==> config.mk <==
export PLATFORM = ihp-sg13g2
export DESIGN_NAME = uart_tx_periph_flat
export DESIGN_NICKNAME = d
export VERILOG_FILES = /design/src/rtl/rysy_uart_pkg.sv /design/src/rtl/uart_tx_periph_if.sv /design/src/rtl/uart_tx_periph_sync_fifo.sv /design/src/rtl/uart_tx_periph.sv /design/src/flat_wrapper.sv
export SDC_FILE = /design/constraint.sdc
export NUM_CORES = 1
export LEC_CHECK = 0
export ABC_AREA = 1
export BUFFER_PORTS_ARGS = -buffer_cell sg13g2_buf_2
export CAP_MARGIN = 15
export CORE_ASPECT_RATIO = 1.5
export CORE_MARGIN = 20
export CORE_UTILIZATION = 55
export CTS_CLUSTER_DIAMETER = 40
export DETAILED_ROUTE_END_ITERATION = 8
export GPL_TIMING_DRIVEN = 1
export PLACE_DENSITY = 0.88
export SLEW_MARGIN = 5
export SYNTH_ARGS = -nofsm -noshare
export SYNTH_HDL_FRONTEND = slang
export SYNTH_HIERARCHICAL = 1
export SYNTH_SLANG_ARGS = --single-unit
==> constraint.sdc <==
create_clock -name clk -period 3 [get_ports clk]
set_input_delay 0.15 -clock clk [delete_from_list [all_inputs] [get_ports clk]]
set_output_delay 0.15 -clock clk [all_outputs]
set_load 0.005 [all_outputs]
==> src/rtl/rysy_uart_pkg.sv <==
// -----------------------------------------------------------------------------
// rysy_uart_pkg
// Shared definitions for the rysy UART transmitter peripheral:
//   - register word indices (addr[1:0])
//   - STATUS register bit positions
//   - transmitter FSM state type
//   - divisor helper (a programmed divisor of 0 behaves as 1)
// -----------------------------------------------------------------------------
package rysy_uart_pkg;

    // Register word indices, decoded from addr[1:0]
    localparam logic [1:0] REG_DATA   = 2'd0;
    localparam logic [1:0] REG_STATUS = 2'd1;
    localparam logic [1:0] REG_DIV    = 2'd2;

    // STATUS register bit positions
    localparam int ST_BUSY      = 0;
    localparam int ST_FULL      = 1;
    localparam int ST_EMPTY     = 2;
    localparam int ST_OVERRUN   = 3;
    localparam int ST_COUNT_LSB = 4;
    localparam int ST_COUNT_MSB = 8;

    // Transmitter frame states
    typedef enum logic [1:0] {
        IDLE  = 2'd0,
        START = 2'd1,
        DATA  = 2'd2,
        STOP  = 2'd3
    } uart_state_t;

    // A zero divisor would stall the bit counter, so it is treated as 1
    function automatic logic [15:0] eff_div(input logic [15:0] div);
        logic [15:0] res;
        if (div == 16'd0) begin
            res = 16'd1;
        end else begin
            res = div;
        end
        return res;
    endfunction

endpackage

==> src/rtl/uart_tx_periph_if.sv <==
// -----------------------------------------------------------------------------
// uart_tx_periph_if
// Core-side bus bundle shared with the GPIO-style peripherals.
//   addr  [7:0]  word address (core addr[9:2])
//   be    [3:0]  byte enables for writes
//   wdata [31:0] write data
//   we           write strobe, already qualified for this peripheral
//   q     [31:0] registered read data returned to the interconnect
// master: interconnect side, slave: peripheral side.
// -----------------------------------------------------------------------------
interface uart_tx_periph_if;

    logic [7:0]  addr;
    logic [3:0]  be;
    logic [31:0] wdata;
    logic        we;
    logic [31:0] q;

    modport master (
        output addr,
        output be,
        output wdata,
        output we,
        input  q
    );

    modport slave (
        input  addr,
        input  be,
        input  wdata,
        input  we,
        output q
    );

endinterface

==> src/rtl/uart_tx_periph_sync_fifo.sv <==
// -----------------------------------------------------------------------------
// sync_fifo
// Single-clock FIFO with show-ahead output (dout is the current head while
// not empty). Pushes while full and pops while empty are ignored. A pop in
// the same cycle as a push on a full FIFO does not make room for the push.
// Ports:
//   clk, rst      clock, asynchronous active-high reset (contents discarded)
//   push, din     write request and data
//   pop           remove the head entry
//   dout          head entry
//   full, empty   occupancy flags
//   count         number of stored entries (0..DEPTH)
// -----------------------------------------------------------------------------
module sync_fifo #(
    parameter int WIDTH = 8,
    parameter int DEPTH = 4
) (
    input  logic                       clk,
    input  logic                       rst,
    input  logic                       push,
    input  logic [WIDTH-1:0]           din,
    input  logic                       pop,
    output logic [WIDTH-1:0]           dout,
    output logic                       full,
    output logic                       empty,
    output logic [$clog2(DEPTH+1)-1:0] count
);

    localparam int AW = (DEPTH > 1) ? $clog2(DEPTH) : 1;
    localparam int CW = $clog2(DEPTH + 1);

    logic [WIDTH-1:0] mem_r [DEPTH];
    logic [AW-1:0]    wr_ptr_r;
    logic [AW-1:0]    rd_ptr_r;
    logic [CW-1:0]    count_r;
    logic             do_push_s;
    logic             do_pop_s;

    // Qualify requests against the occupancy seen at this edge
    always_comb begin
        full      = (count_r == CW'(DEPTH));
        empty     = (count_r == CW'(0));
        do_push_s = push && !full;
        do_pop_s  = pop && !empty;
        dout      = mem_r[rd_ptr_r];
        count     = count_r;
    end

    // Storage array; data needs no reset because count gates visibility
    always_ff @(posedge clk) begin
        if (do_push_s) begin
            mem_r[wr_ptr_r] <= din;
        end
    end

    // Pointers wrap naturally since DEPTH is a power of two
    always_ff @(posedge clk or posedge rst) begin
        if (rst) begin
            wr_ptr_r <= AW'(0);
            rd_ptr_r <= AW'(0);
            count_r  <= CW'(0);
        end else begin
            if (do_push_s) begin
                wr_ptr_r <= wr_ptr_r + AW'(1);
            end
            if (do_pop_s) begin
                rd_ptr_r <= rd_ptr_r + AW'(1);
            end
            case ({do_push_s, do_pop_s})
                2'b10:   count_r <= count_r + CW'(1);
                2'b01:   count_r <= count_r - CW'(1);
                default: count_r <= count_r;
            endcase
        end
    end

endmodule

==> src/rtl/uart_tx_periph.sv <==
// -----------------------------------------------------------------------------
// uart_tx_periph
// Memory-mapped 8N1 UART transmitter. Bytes written to DATA are queued in a
// small FIFO and shifted out LSB first on tx at DIV clock cycles per bit.
// Register map (addr[1:0]): 0 DATA (wo, reads 0), 1 STATUS, 2 DIV (rw),
// 3 reserved (reads 0).
// Ports:
//   clk   system clock
//   rst   asynchronous active-high reset; forces tx high immediately
//   bus   core-side slave bundle (addr, be, wdata, we in; registered q out)
//   tx    serial output, idle high, driven straight from a flop
// -----------------------------------------------------------------------------
module uart_tx_periph
    import rysy_uart_pkg::*;
#(
    parameter int DIV_RESET  = 434,
    parameter int FIFO_DEPTH = 4
) (
    input  logic            clk,
    input  logic            rst,
    uart_tx_periph_if.slave bus,
    output logic            tx
);

    localparam int          CW       = $clog2(FIFO_DEPTH + 1);
    localparam logic [15:0] DIV_INIT = 16'(DIV_RESET);

    // Register state
    logic [15:0]  div_r;
    logic         overrun_r;
    logic [31:0]  q_r;

    // Transmitter state
    uart_state_t  state_r;
    logic [7:0]   shift_r;
    logic [15:0]  bit_cnt_r;
    logic [2:0]   bit_idx_r;
    logic         tx_r;

    // Decode and datapath
    logic [1:0]   reg_idx_s;
    logic         data_wr_s;
    logic         ovr_clr_s;
    logic         ovr_set_s;
    logic         div_wr_lo_s;
    logic         div_wr_hi_s;
    logic [15:0]  div_eff_s;
    logic [15:0]  bit_reload_s;
    logic         bit_done_s;
    logic         pop_s;
    logic [31:0]  status_s;
    logic [31:0]  rdata_s;

    // FIFO interface
    logic [7:0]   fifo_dout_s;
    logic         fifo_full_s;
    logic         fifo_empty_s;
    logic [CW-1:0] fifo_count_s;

    // Bus bits that are intentionally not decoded
    logic         unused_s;
    assign unused_s = ^{bus.addr[7:2], bus.be[3:2], bus.wdata[31:16]};

    sync_fifo #(
        .WIDTH (8),
        .DEPTH (FIFO_DEPTH)
    ) u_fifo (
        .clk   (clk),
        .rst   (rst),
        .push  (data_wr_s),
        .din   (bus.wdata[7:0]),
        .pop   (pop_s),
        .dout  (fifo_dout_s),
        .full  (fifo_full_s),
        .empty (fifo_empty_s),
        .count (fifo_count_s)
    );

    // Write decode: only addr[1:0] selects a register
    always_comb begin
        reg_idx_s   = bus.addr[1:0];
        data_wr_s   = 1'b0;
        ovr_clr_s   = 1'b0;
        div_wr_lo_s = 1'b0;
        div_wr_hi_s = 1'b0;
        if (bus.we) begin
            data_wr_s   = bus.be[0] && (reg_idx_s == REG_DATA);
            ovr_clr_s   = bus.be[0] && (reg_idx_s == REG_STATUS) && bus.wdata[ST_OVERRUN];
            div_wr_lo_s = bus.be[0] && (reg_idx_s == REG_DIV);
            div_wr_hi_s = bus.be[1] && (reg_idx_s == REG_DIV);
        end else begin
            data_wr_s   = 1'b0;
            ovr_clr_s   = 1'b0;
            div_wr_lo_s = 1'b0;
            div_wr_hi_s = 1'b0;
        end
        // A push into a full FIFO is dropped by the FIFO and flagged here
        ovr_set_s = data_wr_s && fifo_full_s;
    end

    // Bit timing and head-of-queue pop decision
    always_comb begin
        div_eff_s    = eff_div(div_r);
        bit_reload_s = div_eff_s - 16'd1;
        bit_done_s   = (bit_cnt_r == 16'd0);
        case (state_r)
            IDLE:    pop_s = !fifo_empty_s;
            STOP:    pop_s = bit_done_s && !fifo_empty_s;
            default: pop_s = 1'b0;
        endcase
    end

    // STATUS word assembly and read mux
    always_comb begin
        status_s                              = 32'd0;
        status_s[ST_BUSY]                     = (state_r != IDLE) || !fifo_empty_s;
        status_s[ST_FULL]                     = fifo_full_s;
        status_s[ST_EMPTY]                    = fifo_empty_s;
        status_s[ST_OVERRUN]                  = overrun_r;
        status_s[ST_COUNT_MSB:ST_COUNT_LSB]   = 5'(fifo_count_s);
        case (reg_idx_s)
            REG_DATA:   rdata_s = 32'd0;
            REG_STATUS: rdata_s = status_s;
            REG_DIV:    rdata_s = {16'd0, div_r};
            default:    rdata_s = 32'd0;
        endcase
    end

    // Divisor register (byte-wise) and sticky overrun flag; set beats clear
    always_ff @(posedge clk or posedge rst) begin
        if (rst) begin
            div_r     <= DIV_INIT;
            overrun_r <= 1'b0;
        end else begin
            if (div_wr_lo_s) begin
                div_r[7:0] <= bus.wdata[7:0];
            end
            if (div_wr_hi_s) begin
                div_r[15:8] <= bus.wdata[15:8];
            end
            if (ovr_set_s) begin
                overrun_r <= 1'b1;
            end else if (ovr_clr_s) begin
                overrun_r <= 1'b0;
            end
        end
    end

    // Registered read data, sampled every cycle with no side effects
    always_ff @(posedge clk or posedge rst) begin
        if (rst) begin
            q_r <= 32'd0;
        end else begin
            q_r <= rdata_s;
        end
    end

    // Frame FSM: the bit counter reloads from DIV at every bit boundary, so
    // a divisor change takes effect on the next bit, never mid-bit
    always_ff @(posedge clk or posedge rst) begin
        if (rst) begin
            state_r   <= IDLE;
            shift_r   <= 8'd0;
            bit_cnt_r <= 16'd0;
            bit_idx_r <= 3'd0;
            tx_r      <= 1'b1;
        end else begin
            case (state_r)
                IDLE: begin
                    if (pop_s) begin
                        shift_r   <= fifo_dout_s;
                        bit_cnt_r <= bit_reload_s;
                        state_r   <= START;
                        tx_r      <= 1'b0;
                    end else begin
                        tx_r      <= 1'b1;
                    end
                end
                START: begin
                    if (bit_done_s) begin
                        tx_r      <= shift_r[0];
                        shift_r   <= {1'b0, shift_r[7:1]};
                        bit_idx_r <= 3'd0;
                        bit_cnt_r <= bit_reload_s;
                        state_r   <= DATA;
                    end else begin
                        bit_cnt_r <= bit_cnt_r - 16'd1;
                    end
                end
                DATA: begin
                    if (bit_done_s) begin
                        bit_cnt_r <= bit_reload_s;
                        if (bit_idx_r == 3'd7) begin
                            tx_r    <= 1'b1;
                            state_r <= STOP;
                        end else begin
                            tx_r      <= shift_r[0];
                            shift_r   <= {1'b0, shift_r[7:1]};
                            bit_idx_r <= bit_idx_r + 3'd1;
                        end
                    end else begin
                        bit_cnt_r <= bit_cnt_r - 16'd1;
                    end
                end
                STOP: begin
                    if (bit_done_s) begin
                        if (pop_s) begin
                            // Back-to-back frame: start bit follows stop bit directly
                            shift_r   <= fifo_dout_s;
                            bit_cnt_r <= bit_reload_s;
                            state_r   <= START;
                            tx_r      <= 1'b0;
                        end else begin
                            state_r   <= IDLE;
                            tx_r      <= 1'b1;
                        end
                    end else begin
                        bit_cnt_r <= bit_cnt_r - 16'd1;
                    end
                end
                default: begin
                    state_r <= IDLE;
                    tx_r    <= 1'b1;
                end
            endcase
        end
    end

    assign bus.q = q_r;
    assign tx    = tx_r;

endmodule

==> src/flat_wrapper.sv <==
// flat-port wrapper written by rule: the top's interface ports become plain ports
module uart_tx_periph_flat import rysy_uart_pkg::*;
#(
    parameter int DIV_RESET  = 434,
    parameter int FIFO_DEPTH = 4
)
  (clk, rst, tx, bus_addr, bus_be, bus_wdata, bus_we, bus_q);
  uart_tx_periph_if bus_i ();
  input  logic clk;
  input  logic rst;
  output logic tx;
  input wire logic [$bits(bus_i.addr)-1:0] bus_addr;
  input wire logic [$bits(bus_i.be)-1:0] bus_be;
  input wire logic [$bits(bus_i.wdata)-1:0] bus_wdata;
  input wire logic [$bits(bus_i.we)-1:0] bus_we;
  output wire logic [$bits(bus_i.q)-1:0] bus_q;
  assign bus_i.addr = bus_addr;
  assign bus_i.be = bus_be;
  assign bus_i.wdata = bus_wdata;
  assign bus_i.we = bus_we;
  assign bus_q = bus_i.q;
  uart_tx_periph #(.DIV_RESET(DIV_RESET), .FIFO_DEPTH(FIFO_DEPTH)) u_core (.clk(clk), .rst(rst), .bus(bus_i), .tx(tx));
endmodule
==> ihp-sg13g2_excerpts/config.mk <==
# Excerpt of ihp-sg13g2/config.mk
# The design's config.mk overrides what is set with ?=.
export DONT_USE_CELLS += \
sg13g2_lgcp_1 \
sg13g2_sighold \
sg13g2_slgcp_1 \
sg13g2_dfrbp_2
export IO_PLACER_V ?= Metal2
export IO_PLACER_H ?= Metal3
export CORE_MARGIN ?= 17.5
export PLACE_DENSITY ?= 0.65
export MIN_ROUTING_LAYER    ?= Metal2
export MAX_ROUTING_LAYER    ?= Metal5
==> ihp-sg13g2_excerpts/tech.lef <==
# Excerpt of ihp-sg13g2/lef/sg13g2_tech.lef
LAYER Metal2
  TYPE ROUTING ;
  DIRECTION VERTICAL ;
  PITCH 0.48 ;
  WIDTH 0.20 ;
END Metal2
LAYER Metal3
  TYPE ROUTING ;
  DIRECTION HORIZONTAL ;
  PITCH 0.42 ;
  WIDTH 0.20 ;
END Metal3
LAYER Metal4
  TYPE ROUTING ;
  DIRECTION VERTICAL ;
  PITCH 0.48 ;
  WIDTH 0.20 ;
END Metal4
LAYER Metal5
  TYPE ROUTING ;
  DIRECTION HORIZONTAL ;
  PITCH 0.42 ;
  WIDTH 0.20 ;
END Metal5
# Excerpt of ihp-sg13g2/lef/sg13g2_stdcell.lef
SITE CoreSite
  CLASS CORE ;
  SIZE 0.48 BY 3.78 ;
END CoreSite
==> ihp-sg13g2_excerpts/setRC.tcl <==
# Excerpt of ihp-sg13g2/setRC.tcl
# Resistance in kohm and capacitance in pF, per um of wire. Final timing uses extracted values instead.
set_layer_rc -layer Metal2 -resistance 2.53519E-03 -capacitance 1.69121E-04
set_layer_rc -layer Metal3 -resistance 1.54329E-03 -capacitance 1.82832E-04
set_layer_rc -layer Metal4 -resistance 6.31424E-04 -capacitance 1.66454E-04
set_layer_rc -layer Metal5 -resistance 6.84051E-04 -capacitance 8.57431E-05
set_wire_rc -signal -resistance 2.07259E-03 -capacitance 1.73072E-04
set_wire_rc -clock -resistance 2.48603E-03 -capacitance 1.44812E-04
==> ihp-sg13g2_excerpts/cells.lib <==
/* Parts of the Liberty data used for synthesis and timing (excerpt, values as in the source).
   Cells: for some kinds of gate, the type with the most instances after synthesis (run 1). It also
   covers part of the worst setup path after synthesis (run 1). Some of that path's arcs have their
   delay table, in full. Further tables are examples, with their first few index points only. Other
   cells, attributes and tables are omitted. */
/* ihp-sg13g2/lib/sg13g2_stdcell_typ_1p20V_25C.lib */
library (sg13g2_stdcell_typ_1p20V_25C) {
  delay_model : table_lookup;
  capacitive_load_unit (1,pf);
  leakage_power_unit : "1pW";
  time_unit : "1ns";
  voltage_unit : "1V";
  input_threshold_pct_fall : 50;
  input_threshold_pct_rise : 50;
  nom_temperature : 25;
  nom_voltage : 1.2;
  output_threshold_pct_fall : 50;
  output_threshold_pct_rise : 50;
  slew_lower_threshold_pct_fall : 20;
  slew_lower_threshold_pct_rise : 20;
  slew_upper_threshold_pct_fall : 80;
  slew_upper_threshold_pct_rise : 80;
  operating_conditions (sg13g2_stdcell_typ_1p20V_25C) {
    process : 1;
    temperature : 25;
    voltage : 1.2;
  }
  lu_table_template (TIMING_DELAY_7x7ds1) {
    variable_1 : input_net_transition;
    variable_2 : total_output_net_capacitance;
  }
  power_lut_template (passive_POWER_7x1ds1) {
    variable_1 : input_transition_time;
  }
  cell (sg13g2_and2_1) {
    area : 9.072;
    pin (X) {
      direction : "output";
      function : "(A*B)";
      max_capacitance : 0.3;
      timing () {
        related_pin : "B";
        timing_sense : positive_unate;
        timing_type : combinational;
        cell_rise (TIMING_DELAY_7x7ds1) {
          index_1 ("0.0186, 0.0966, 0.174, 0.3294, 0.6408, 1.263, 2.5074");
          index_2 ("0.001, 0.0234, 0.039, 0.0648, 0.108, 0.18, 0.3");
          values ( \
            "0.0708644, 0.139707, 0.183297, 0.254913, 0.374553, 0.573992, 0.906072", \
            "0.101782, 0.171414, 0.21506, 0.286705, 0.406499, 0.60576, 0.938076", \
            "0.12286, 0.19369, 0.237393, 0.309169, 0.428788, 0.628273, 0.960245", \
            "0.153264, 0.226618, 0.270243, 0.341977, 0.461873, 0.661303, 0.993491", \
            "0.194895, 0.275986, 0.319144, 0.390797, 0.510158, 0.709518, 1.04161", \
            "0.249501, 0.343695, 0.388548, 0.460117, 0.57928, 0.778562, 1.11102", \
            "0.321032, 0.436225, 0.485923, 0.559083, 0.679413, 0.879465, 1.2122" \
          );
        }
      }
    }
    pin (A) {
      direction : "input";
      capacitance : 0.00254256;
      rise_capacitance : 0.00254437;
      fall_capacitance : 0.00254074;
    }
    pin (B) {
      direction : "input";
      capacitance : 0.00253612;
      rise_capacitance : 0.0025895;
      fall_capacitance : 0.00248274;
    }
  }
  cell (sg13g2_dfrbpq_1) {
    area : 48.9888;
    cell_leakage_power : 510.516;
    pin (Q) {
      direction : "output";
      function : "IQ";
      max_capacitance : 0.3;
    }
    pin (CLK) {
      direction : "input";
      capacitance : 0.00276968;
      rise_capacitance : 0.00296935;
      fall_capacitance : 0.00253673;
      internal_power () {
        rise_power (passive_POWER_7x1ds1) {
          index_1 ("0.0186, 0.0966");
          values ( \
            "0.0110468, 0.0106605" \
          );
        }
      }
    }
    pin (D) {
      direction : "input";
      capacitance : 0.00141962;
      rise_capacitance : 0.00140953;
      fall_capacitance : 0.00142972;
    }
    pin (RESET_B) {
      direction : "input";
      capacitance : 0.00508666;
      rise_capacitance : 0.00509659;
      fall_capacitance : 0.00507838;
    }
    ff (IQ,IQN) {
      clear : "RESET_B'";
      clocked_on : "CLK";
      next_state : "D";
    }
  }
  cell (sg13g2_inv_1) {
    area : 5.4432;
    cell_leakage_power : 63.0032;
    pin (Y) {
      direction : "output";
      function : "!(A)";
      max_capacitance : 0.3;
    }
    pin (A) {
      direction : "input";
      capacitance : 0.00286745;
      rise_capacitance : 0.0029192;
      fall_capacitance : 0.00281571;
    }
  }
  cell (sg13g2_nand2_1) {
    area : 7.2576;
    cell_leakage_power : 81.2456;
    pin (Y) {
      direction : "output";
      function : "!(A*B)";
      max_capacitance : 0.3;
      timing () {
        related_pin : "B";
        timing_sense : negative_unate;
        timing_type : combinational;
        cell_fall (TIMING_DELAY_7x7ds1) {
          index_1 ("0.0186, 0.0966, 0.174, 0.3294, 0.6408, 1.263, 2.5074");
          index_2 ("0.001, 0.0234, 0.039, 0.0648, 0.108, 0.18, 0.3");
          values ( \
            "0.0350609, 0.128175, 0.191859, 0.297118, 0.473446, 0.766725, 1.25585", \
            "0.0596944, 0.16506, 0.229528, 0.335047, 0.5114, 0.805367, 1.2942", \
            "0.0739712, 0.196359, 0.264002, 0.370969, 0.547623, 0.84148, 1.33094", \
            "0.0923331, 0.247586, 0.323694, 0.43819, 0.618674, 0.913244, 1.40263", \
            "0.116725, 0.327295, 0.421046, 0.55329, 0.750662, 1.05624, 1.54838", \
            "0.151386, 0.445147, 0.56843, 0.735453, 0.970356, 1.31214, 1.83084", \
            "0.202186, 0.606791, 0.781096, 1.00635, 1.30755, 1.72415, 2.31785" \
          );
        }
      }
    }
    pin (A) {
      direction : "input";
      capacitance : 0.00288593;
      rise_capacitance : 0.00292764;
      fall_capacitance : 0.00284422;
    }
    pin (B) {
      direction : "input";
      capacitance : 0.00297812;
      rise_capacitance : 0.00309603;
      fall_capacitance : 0.0028602;
    }
  }
  cell (sg13g2_o21ai_1) {
    area : 9.072;
    cell_leakage_power : 126.64;
    pin (Y) {
      direction : "output";
      function : "!((A1+A2)*B1)";
      max_capacitance : 0.3;
    }
    pin (A1) {
      direction : "input";
      capacitance : 0.00337155;
      rise_capacitance : 0.00346418;
      fall_capacitance : 0.00327892;
    }
    pin (A2) {
      direction : "input";
      capacitance : 0.0033406;
      rise_capacitance : 0.00352754;
      fall_capacitance : 0.00315366;
    }
    pin (B1) {
      direction : "input";
      capacitance : 0.00320963;
      rise_capacitance : 0.00329962;
      fall_capacitance : 0.00311964;
    }
  }
}
### The excerpt's cells in the synthesized netlist (run 1)

Instances and area:

| cell type | number | area (um^2) |
|---|---|---|
| nand2_1 | 134 | 972.5 |
| dfrbpq_1 | 102 | 4996.9 |
| o21ai_1 | 90 | 816.5 |
| inv_1 | 68 | 370.1 |
| and2_1 | 4 | 36.3 |
| types not in the excerpt (26) | 213 | 2084.2 |
| total | 611 | 9276.5 |

### Worst setup path after synthesis (run 1), arc by arc

Ideal clock, no wire load.

| start of the path | value |
|---|---|
| kind | flip-flop to flip-flop |
| clock arrival at the launching flip-flop | 0.0000 ns |

Arc by arc:

| cell type | pins | edge in and out | slew at the input (ns) | fanout | output load (pF) | arc delay (ns) |
|---|---|---|---|---|---|---|
| dfrbpq_1 | CLK -> Q | rise -> fall | 0.0000 | 4 | 0.0148 | 0.1790 |
| nor2_2 | A -> Y | fall -> rise | 0.0540 | 4 | 0.0145 | 0.0922 |
| nand3_1 | A -> Y | rise -> fall | 0.0803 | 4 | 0.0165 | 0.1648 |
| nor3_2 | C -> Y | fall -> rise | 0.1616 | 3 | 0.0109 | 0.1308 |
| nand3_1 | A -> Y | rise -> fall | 0.1232 | 4 | 0.0135 | 0.1611 |
| nor3_2 | C -> Y | fall -> rise | 0.1450 | 4 | 0.0145 | 0.1442 |
| nand3_1 | A -> Y | rise -> fall | 0.1410 | 3 | 0.0111 | 0.1500 |
| nor3_2 | C -> Y | fall -> rise | 0.1298 | 4 | 0.0117 | 0.1270 |
| nand3_1 | A -> Y | rise -> fall | 0.1230 | 6 | 0.0197 | 0.2036 |
| nand2_2 | A -> Y | fall -> rise | 0.1904 | 8 | 0.0235 | 0.1076 |
| nand2_1 | A -> Y | rise -> fall | 0.0872 | 5 | 0.0151 | 0.1195 |
| inv_1 | A -> Y | fall -> rise | 0.1035 | 5 | 0.0162 | 0.1015 |
| nand2_1 | B -> Y | rise -> fall | 0.0856 | 4 | 0.0137 | 0.1149 |
| nand2_1 | B -> Y | fall -> rise | 0.0926 | 2 | 0.0055 | 0.0671 |
| and2_1 | B -> X | rise -> rise | 0.0499 | 2 | 0.0080 | 0.1050 |
| xnor2_1 | B -> Y | rise -> rise | 0.0466 | 1 | 0.0014 | 0.0809 |

| at the end point | value |
|---|---|
| data arrival time | 2.0492 ns |
| required time | 2.8749 ns |
| setup slack | 0.8257 ns |

==> run summary, run 1 <==
Status: complete, but fails checks
Failing checks: fanout limit
Max cap viols: 0
Total GRT Usage: 0.0838
CP arrival: 2.84 ns
Synth top area cells: dfrbpq_1 (54%), nand2_1 (10%), o21ai_1 (8.8%), inv_1 (4.0%), a21oi_1 (3.7%)
Multi-input gate area: 0.00354 mm^2
Root buffer cell: buf_8
Hold crit path type: in2reg
WS Path Type: reg2reg
Total power: 0.00492 W
Tcrit/Tclk final: 0.892
Fillers: 790
CP max stage delay: 0.23 ns
Internal: 0.00371 W
Area delta synth->final: 15.4%
Post-synthesis sequential area ratio: 0.539
Crit-path max FO: 8
Initial Utilization: 0.567
Crit-path cells: nor2_2, nand3_1, nor3_2, nand3_1, nor3_2, nand3_1, nor3_2, nand3_1, nand2_2, nand2_1, inv_1, nand2_1, nand2_1, and2_1, xnor2_1
Clock group share of total power: 0.243
Total congestion overflow: 0
WP data required: 3.16 ns
Metal4 wire len: 1600 um
Via Count: 4550
Clock latency on the worst-skew pair: 0.30 ns
Starting DRC count in detailed routing: 303
Crit end category: flip-flop
# rows: 41
Core Region: 0.0164 mm^2
Relative slew slack: 0.848
Final Non-Filler Cells: 727
Die Wd: 146 um
Min Tclk post-route: 2.68 ns
Net switching power: 0.00122 W
Tapcells: 0
CTS buffer count: 17
Sequential share of power: 0.552
Design Area, Final: 0.0107 mm^2
Count of final hold-check violations: 0
Mapped cell area: 0.00928 mm^2
Register Area: 0.00500 mm^2
Final setup fails: 0
HPWL after DPL: 13200 um
Sw Ratio: 0.247
Max-fanout violation count: 1
Largest net degree at the start of global routing: 17
Fmax: 374 MHz
Max Slew Vio Count: 0
Peak supply drop: 0.00749 V
CP Launch Type: flip-flop
Vias per Instance: 6.26
Metal2 WL: 9640 um
Initial DRT Pass Iterations: 5
Post-DP Area: 0.00988 mm^2
Count of cell types in the netlist: 31
Setup Skew: 0.00699 ns
Tightest Pin Transition: 0.382 ns
DR DRC count: 0
Synth area leader: dfrbpq_1
Yosys top cell area share: 0.539
Post-DRT Antenna Nets: 0
Clock-pin slew on the worst setup and hold paths: 0.03 ns
Boundary Pins: 80
DP Cell Count: 698
Initial antenna violation count: 0
Comb power frac: 0.205
Routed wire per std cell: 23.7 um
Synthesized area per cell: 15.2 um^2
Antenna fix cells: 0
Share of layout cells above drive strength 1: 0.0977
Final nets: 766
Yosys reg bits: 102
Final Core Density: 0.654
Most frequent CP cell: nand3_1
Mapped Cells: 611
CTS sink count: 102
RSZ-0062 raised after global routing: false
Setup TNS: 0 ns
Synth Flop Type: dfrbpq_1
Vias in the first global route: 4260
Clock buffer depth: 2
First-pass GRT wire length: 27600 um
CTS tree: done
H-tree depth: 4
PortBufs: 39
Routed wire length: 17200 um
CP max stage cell: nand3_1
Final RePlAce weighted congestion: 0.510
Die area: 0.0291 mm^2
Die Y: 199 um
Yosys Warn Count: 5
Static Leak: 421 nW
Metal3 routed WL: 5950 um
Pwr dens: 460 mW/mm^2
[kinds of logic (layout without fill, tap and decap cells)]
group | Yosys count | after routing | synth area share
AO/OA/AOI/OAI | 147 | 147 | 0.148
XOR/XNOR | 14 | 14 | 0.0219
buffers and inverters | 103 | 173 | 0.0784
flip-flops | 102 | 102 | 0.539
multiplexers | 1 | 1 | 0.00196
other | 2 | 48 | 0.00156
AND/OR/NAND/NOR | 242 | 242 | 0.209
[synth_stat cells, types with 4 or more instances]
cell type,count
xnor2_1,14
o21ai_1,90
nand2_2,6
a21o_1,4
and2_1,4
buf_8,5
nor2_2,4
a22oi_1,15
nand2_1,134
nand2b_1,9
nand3_1,17
nor2b_1,5
nand4_1,5
a21oi_1,38
buf_1,24
inv_1,68
dfrbpq_1,102
nor2_1,44
[power groups by stage]
| stage | clock network [W] | logic [W] | registers (W) |
|---|---|---|---|
| CTS | 0.00122 | 0.000995 | 0.00272 |
| global route | 0.00127 | 0.00114 | 0.00275 |
| floorplan | 0 | 0.000755 | 0.00266 |
| finish | 0.00120 | 0.00101 | 0.00272 |
| global placement | 0 | 0.000922 | 0.00271 |
| detailed placement | 0 | 0.000980 | 0.00273 |
[placed cells by master, fill, tap and decap left out, types with 15 or more instances in the layout]
master,instances
a21oi_1,38
tiehi,32
a22oi_1,15
nand2_1,134
dfrbpq_1,102
buf_1,36
nand3_1,17
nor2_1,44
tielo,16
buf_16,16
inv_1,78
o21ai_1,90
buf_2,39
[sequential cells by signal (all words and copies together) (netlist names)]
name and flops:
u_core/bit_idx_r 3, u_core/bus.q 16, u_core/u_fifo/mem_r 32, u_core/u_fifo/rd_ptr_r 2
u_core/tx 1, u_core/overrun_r 1, u_core/bit_cnt_r 16, u_core/u_fifo/count 3
u_core/div_r 16, u_core/u_fifo/wr_ptr_r 2, u_core/shift_r 8, u_core/state_r 2
[repair_timing]
action / CTS / global route
setup buffers: 0 / 1
hold endpoints to repair: 1 / 0
setup endpoints to repair: 0 / 3
hold buffers: 1 / 0
gates resized for setup: 0 / 0
[layout make-up]
cell class / count / share of cell area
Clock buffer: 17 / 0.0700
Clock inverter: 10 / 0.00508
Inverter: 70 / 0.0363
Multi-Input combinational cell: 404 / 0.330
Sequential cell: 102 / 0.467
Tie cell: 48 / 0.0325
Timing Repair Buffer: 76 / 0.0590
[routing by layer]
layer,share of wire,global-route usage,vias up
Metal3,0.35,0.102,283
Metal1,-,-,2238
Metal4,0.093,0.00848,8
Metal5,0.0028,0,-
Metal2,0.56,0.245,2021
[through the flow]
step	hold WS (ns)	setup slack [ns]
floorplan	0.222	0.826
global placement	0.275	0.453
detailed placement	0.279	0.309
CTS	0.00258	0.226
global route	0.00194	0.0477
finish	0.0115	0.324
[critical path, delay by kind of cell (launching register included)]
family                    cells  cell delay, ns
xor gates and xnor gates      1            0.10
buffers and inverters         1            0.16
DFF                           1            0.20
and+or+nand+nor              13            2.08
[worst paths after layout]
kind | from | to | slack, ns | cells after the start
setup / recovery | u_core/bit_cnt_r[0]$_DFF_PP0_ | u_core/u_fifo/count[0]$_DFFE_PP0P_ | 0.32 | 15
hold reg to reg | u_core/u_fifo/mem_r[0][4]$_DFFE_PP_ | u_core/u_fifo/mem_r[0][4]$_DFFE_PP_ | 0.29 | 2
hold / removal | bus_wdata[7] | u_core/div_r[7]$_DFFE_PP1P_ | 0.01 | 2
max in group asynchronous | rst | u_core/div_r[14]$_DFFE_PP0P_ | 2.08 | 5
min in group asynchronous | rst | u_core/div_r[5]$_DFFE_PP1P_ | 0.18 | 2
setup reg to reg | u_core/bit_cnt_r[0]$_DFF_PP0_ | u_core/u_fifo/count[0]$_DFFE_PP0P_ | 0.32 | 15
No activity file was read; power rests on OpenSTA's default activity.
==> inputs of run 2 (changes only) <==
ABC_AREA = unset   (was 1)
==> run summary, run 2 <==
Crit end category: flip-flop
Largest net degree at the start of global routing: 17
Final nets: 666
WP data required: 3.17 ns
Post-CTS Setup Inserts: 0
Max Slew Vio Count: 0
WS Path Type: reg2reg
Initial Utilization: 0.567
Yosys Warn Count: 5
Design Area, Final: 0.0111 mm^2
Vias in the first global route: 4158
Metal3 routed WL: 5990 um
CTS sink count: 102
Tightest Pin Transition: 0.620 ns
HPWL after DPL: 13300 um
Min Tclk post-route: 2.11 ns
Most frequent CP cell: nor3_1
Mapped cell area: 0.00977 mm^2
Hold crit path type: in2reg
Final hold slack: 0.0310 ns
Yosys reg bits: 102
CP Launch Type: flip-flop
Final setup fails: 0
First-pass GRT wire length: 27800 um
Routed wire per std cell: 27.8 um
RSZ-0062 raised after global routing: false
Net switching power: 0.00124 W
Total GRT Usage: 0.0802
CTS tree: done
Crit-path cells: nor3_1, nor2_1, nand2b_1, a221oi_1, buf_1, nor3_1, a21o_1
Count of final hold-check violations: 0
Final RePlAce weighted congestion: 0.489
Root buffer cell: buf_8
Internal: 0.00391 W
Metal4 wire len: 1100 um
Initial antenna violation count: 0
Setup TNS: 0 ns
Boundary Pins: 80
Core Region: 0.0172 mm^2
H-tree depth: 4
Yosys top cell area share: 0.512
Reg2Reg Setup Slack: 0.89 ns
Die Wd: 149 um
Die area: 0.0302 mm^2
CP max stage cell: a221oi_1
Synth Flop Type: dfrbpq_1
Comb power frac: 0.231
PostCTS Resize Cnt: 0
Clock group share of total power: 0.233
# rows: 42
Count of cell types in the netlist: 41
Area delta synth->final: 13.9%
Post-DRT Antenna Nets: 0
Setup Skew: 0.00831 ns
Post-DP Area: 0.0103 mm^2
CP max stage delay: 0.53 ns
Synthesized area per cell: 18.8 um^2
Post-synthesis sequential area ratio: 0.512
Sw Ratio: 0.241
Max cap viols: 0
Tapcells: 0
Synth top area cells: dfrbpq_1 (51%), mux2_1 (11%), o21ai_1 (3.8%), mux4_1 (3.1%), nor2_1 (2.6%)
Vias per Instance: 6.80
Commonest non-fill, non-tap cell in the layout: dfrbpq_1
Metal2 WL: 10300 um
Die Y: 203 um
Peak supply drop: 0.00332 V
# hold bufs at CTS: 2
Routed wire length: 17400 um
Failing checks: fanout limit
Sequential share of power: 0.535
Max FFs per register: 32
Commonest cells in the netlist: dfrbpq_1 (102), mux2_1 (60), o21ai_1 (41)
Pwr dens: 463 mW/mm^2
Relative slew slack: 0.753
Static Leak: 458 nW
CP arrival: 2.28 ns
Most frequent cell after synthesis: dfrbpq_1
Clock latency on the worst-skew pair: 0.30 ns
Total congestion overflow: 0
Final Non-Filler Cells: 627
Largest register by flop count: u_core/u_fifo/mem_r
Clock buffer depth: 2
Most frequent cells in the layout: dfrbpq_1 (102), mux2_1 (60), o21ai_1 (41)
DR DRC count: 0
Max-fanout violation count: 1
Crit-path max FO: 6
CTS buffer count: 17
Via Count: 4262
Share of layout cells above drive strength 1: 0.116
Synth area leader: dfrbpq_1
Antenna fix cells: 0
Status: complete, but fails checks
DP Cell Count: 598
PortBufs: 39
Fmax: 474 MHz
Tcrit/Tclk final: 0.703
Initial DRT Pass Iterations: 4
Clock-pin slew on the worst setup and hold paths: 0.03 ns
Starting DRC count in detailed routing: 272
Final Core Density: 0.646
Mapped Cells: 520
[run 2: stage by stage]
| stage | total power, W | setup slack (ns) |
|---|---|---|
| final | 0.00515 | 0.890 |
| after detailed placement | 0.00393 | 1.02 |
| after global placement | 0.00385 | 1.08 |
| after floorplan | 0.00365 | 1.44 |
| after global routing | 0.00535 | 0.774 |
| after CTS | 0.00515 | 0.929 |
[run 2: kinds of logic after synthesis]
logic type	count (synthesis)	share of synthesized area
mux	68	0.143
xor+xnor	14	0.0208
flops	102	0.512
other cells	2	0.00149
compound gates	96	0.0984
simple gates	176	0.171
buf+inv	62	0.0537
[run 2: final cells by class]
type	instances	area, um^2
inverters	23	129
tie cells	48	348
flip-flops and latches	102	5000
clock inverters	10	54.4
repair buffers	73	619
fillers	804	6090
clock buffers	17	749
multi-input cells	354	4230
[run 2: worst paths after layout]
| path | startpoint | depth (start not counted) | end |
|---|---|---|---|
| setup / recovery | u_core/u_fifo/count[0]$_DFFE_PP0P_ | 7 | u_core/shift_r[7]$_DFFE_PP0P_ |
| hold / removal | bus_addr[0] | 2 | u_core/overrun_r$_DFFE_PP0P_ |
| setup reg to reg | u_core/u_fifo/count[0]$_DFFE_PP0P_ | 7 | u_core/shift_r[7]$_DFFE_PP0P_ |
| hold reg to reg | u_core/u_fifo/rd_ptr_r[0]$_DFFE_PP0P_ | 1 | u_core/u_fifo/rd_ptr_r[0]$_DFFE_PP0P_ |
| max in group asynchronous | rst | 5 | u_core/bit_cnt_r[7]$_DFF_PP0_ |
| min in group asynchronous | rst | 2 | u_core/overrun_r$_DFFE_PP0P_ |
[run 2: power groups by stage]
stage	registers [W]	logic [W]	clock network (W)
2_1_floorplan	0.00268	0.000970	0
4_1_cts	0.00276	0.00118	0.00121
3_5_place_dp	0.00277	0.00116	0
5_1_grt	0.00280	0.00129	0.00126
6_report	0.00276	0.00119	0.00120
3_3_place_gp	0.00274	0.00111	0
[run 2: worst max-delay path: cells and delay by family, from the launching register on]
| kind | cells | cell delay [ns] |
|---|---|---|
| flip-flops | 1 | 0.22 |
| AO/OA/AOI/OAI | 2 | 0.65 |
| buffers and inverters | 1 | 0.27 |
| AND/OR/NAND/NOR | 4 | 0.85 |
[run 2: routing by layer]
| metal | up-vias | track usage | part of all wire |
|---|---|---|---|
| Metal2 | 1976 | 0.234 | 0.59 |
| Metal1 | 2086 | - | - |
| Metal5 | - | 0 | 0.0011 |
| Metal4 | 2 | 0.00496 | 0.063 |
| Metal3 | 198 | 0.0974 | 0.34 |
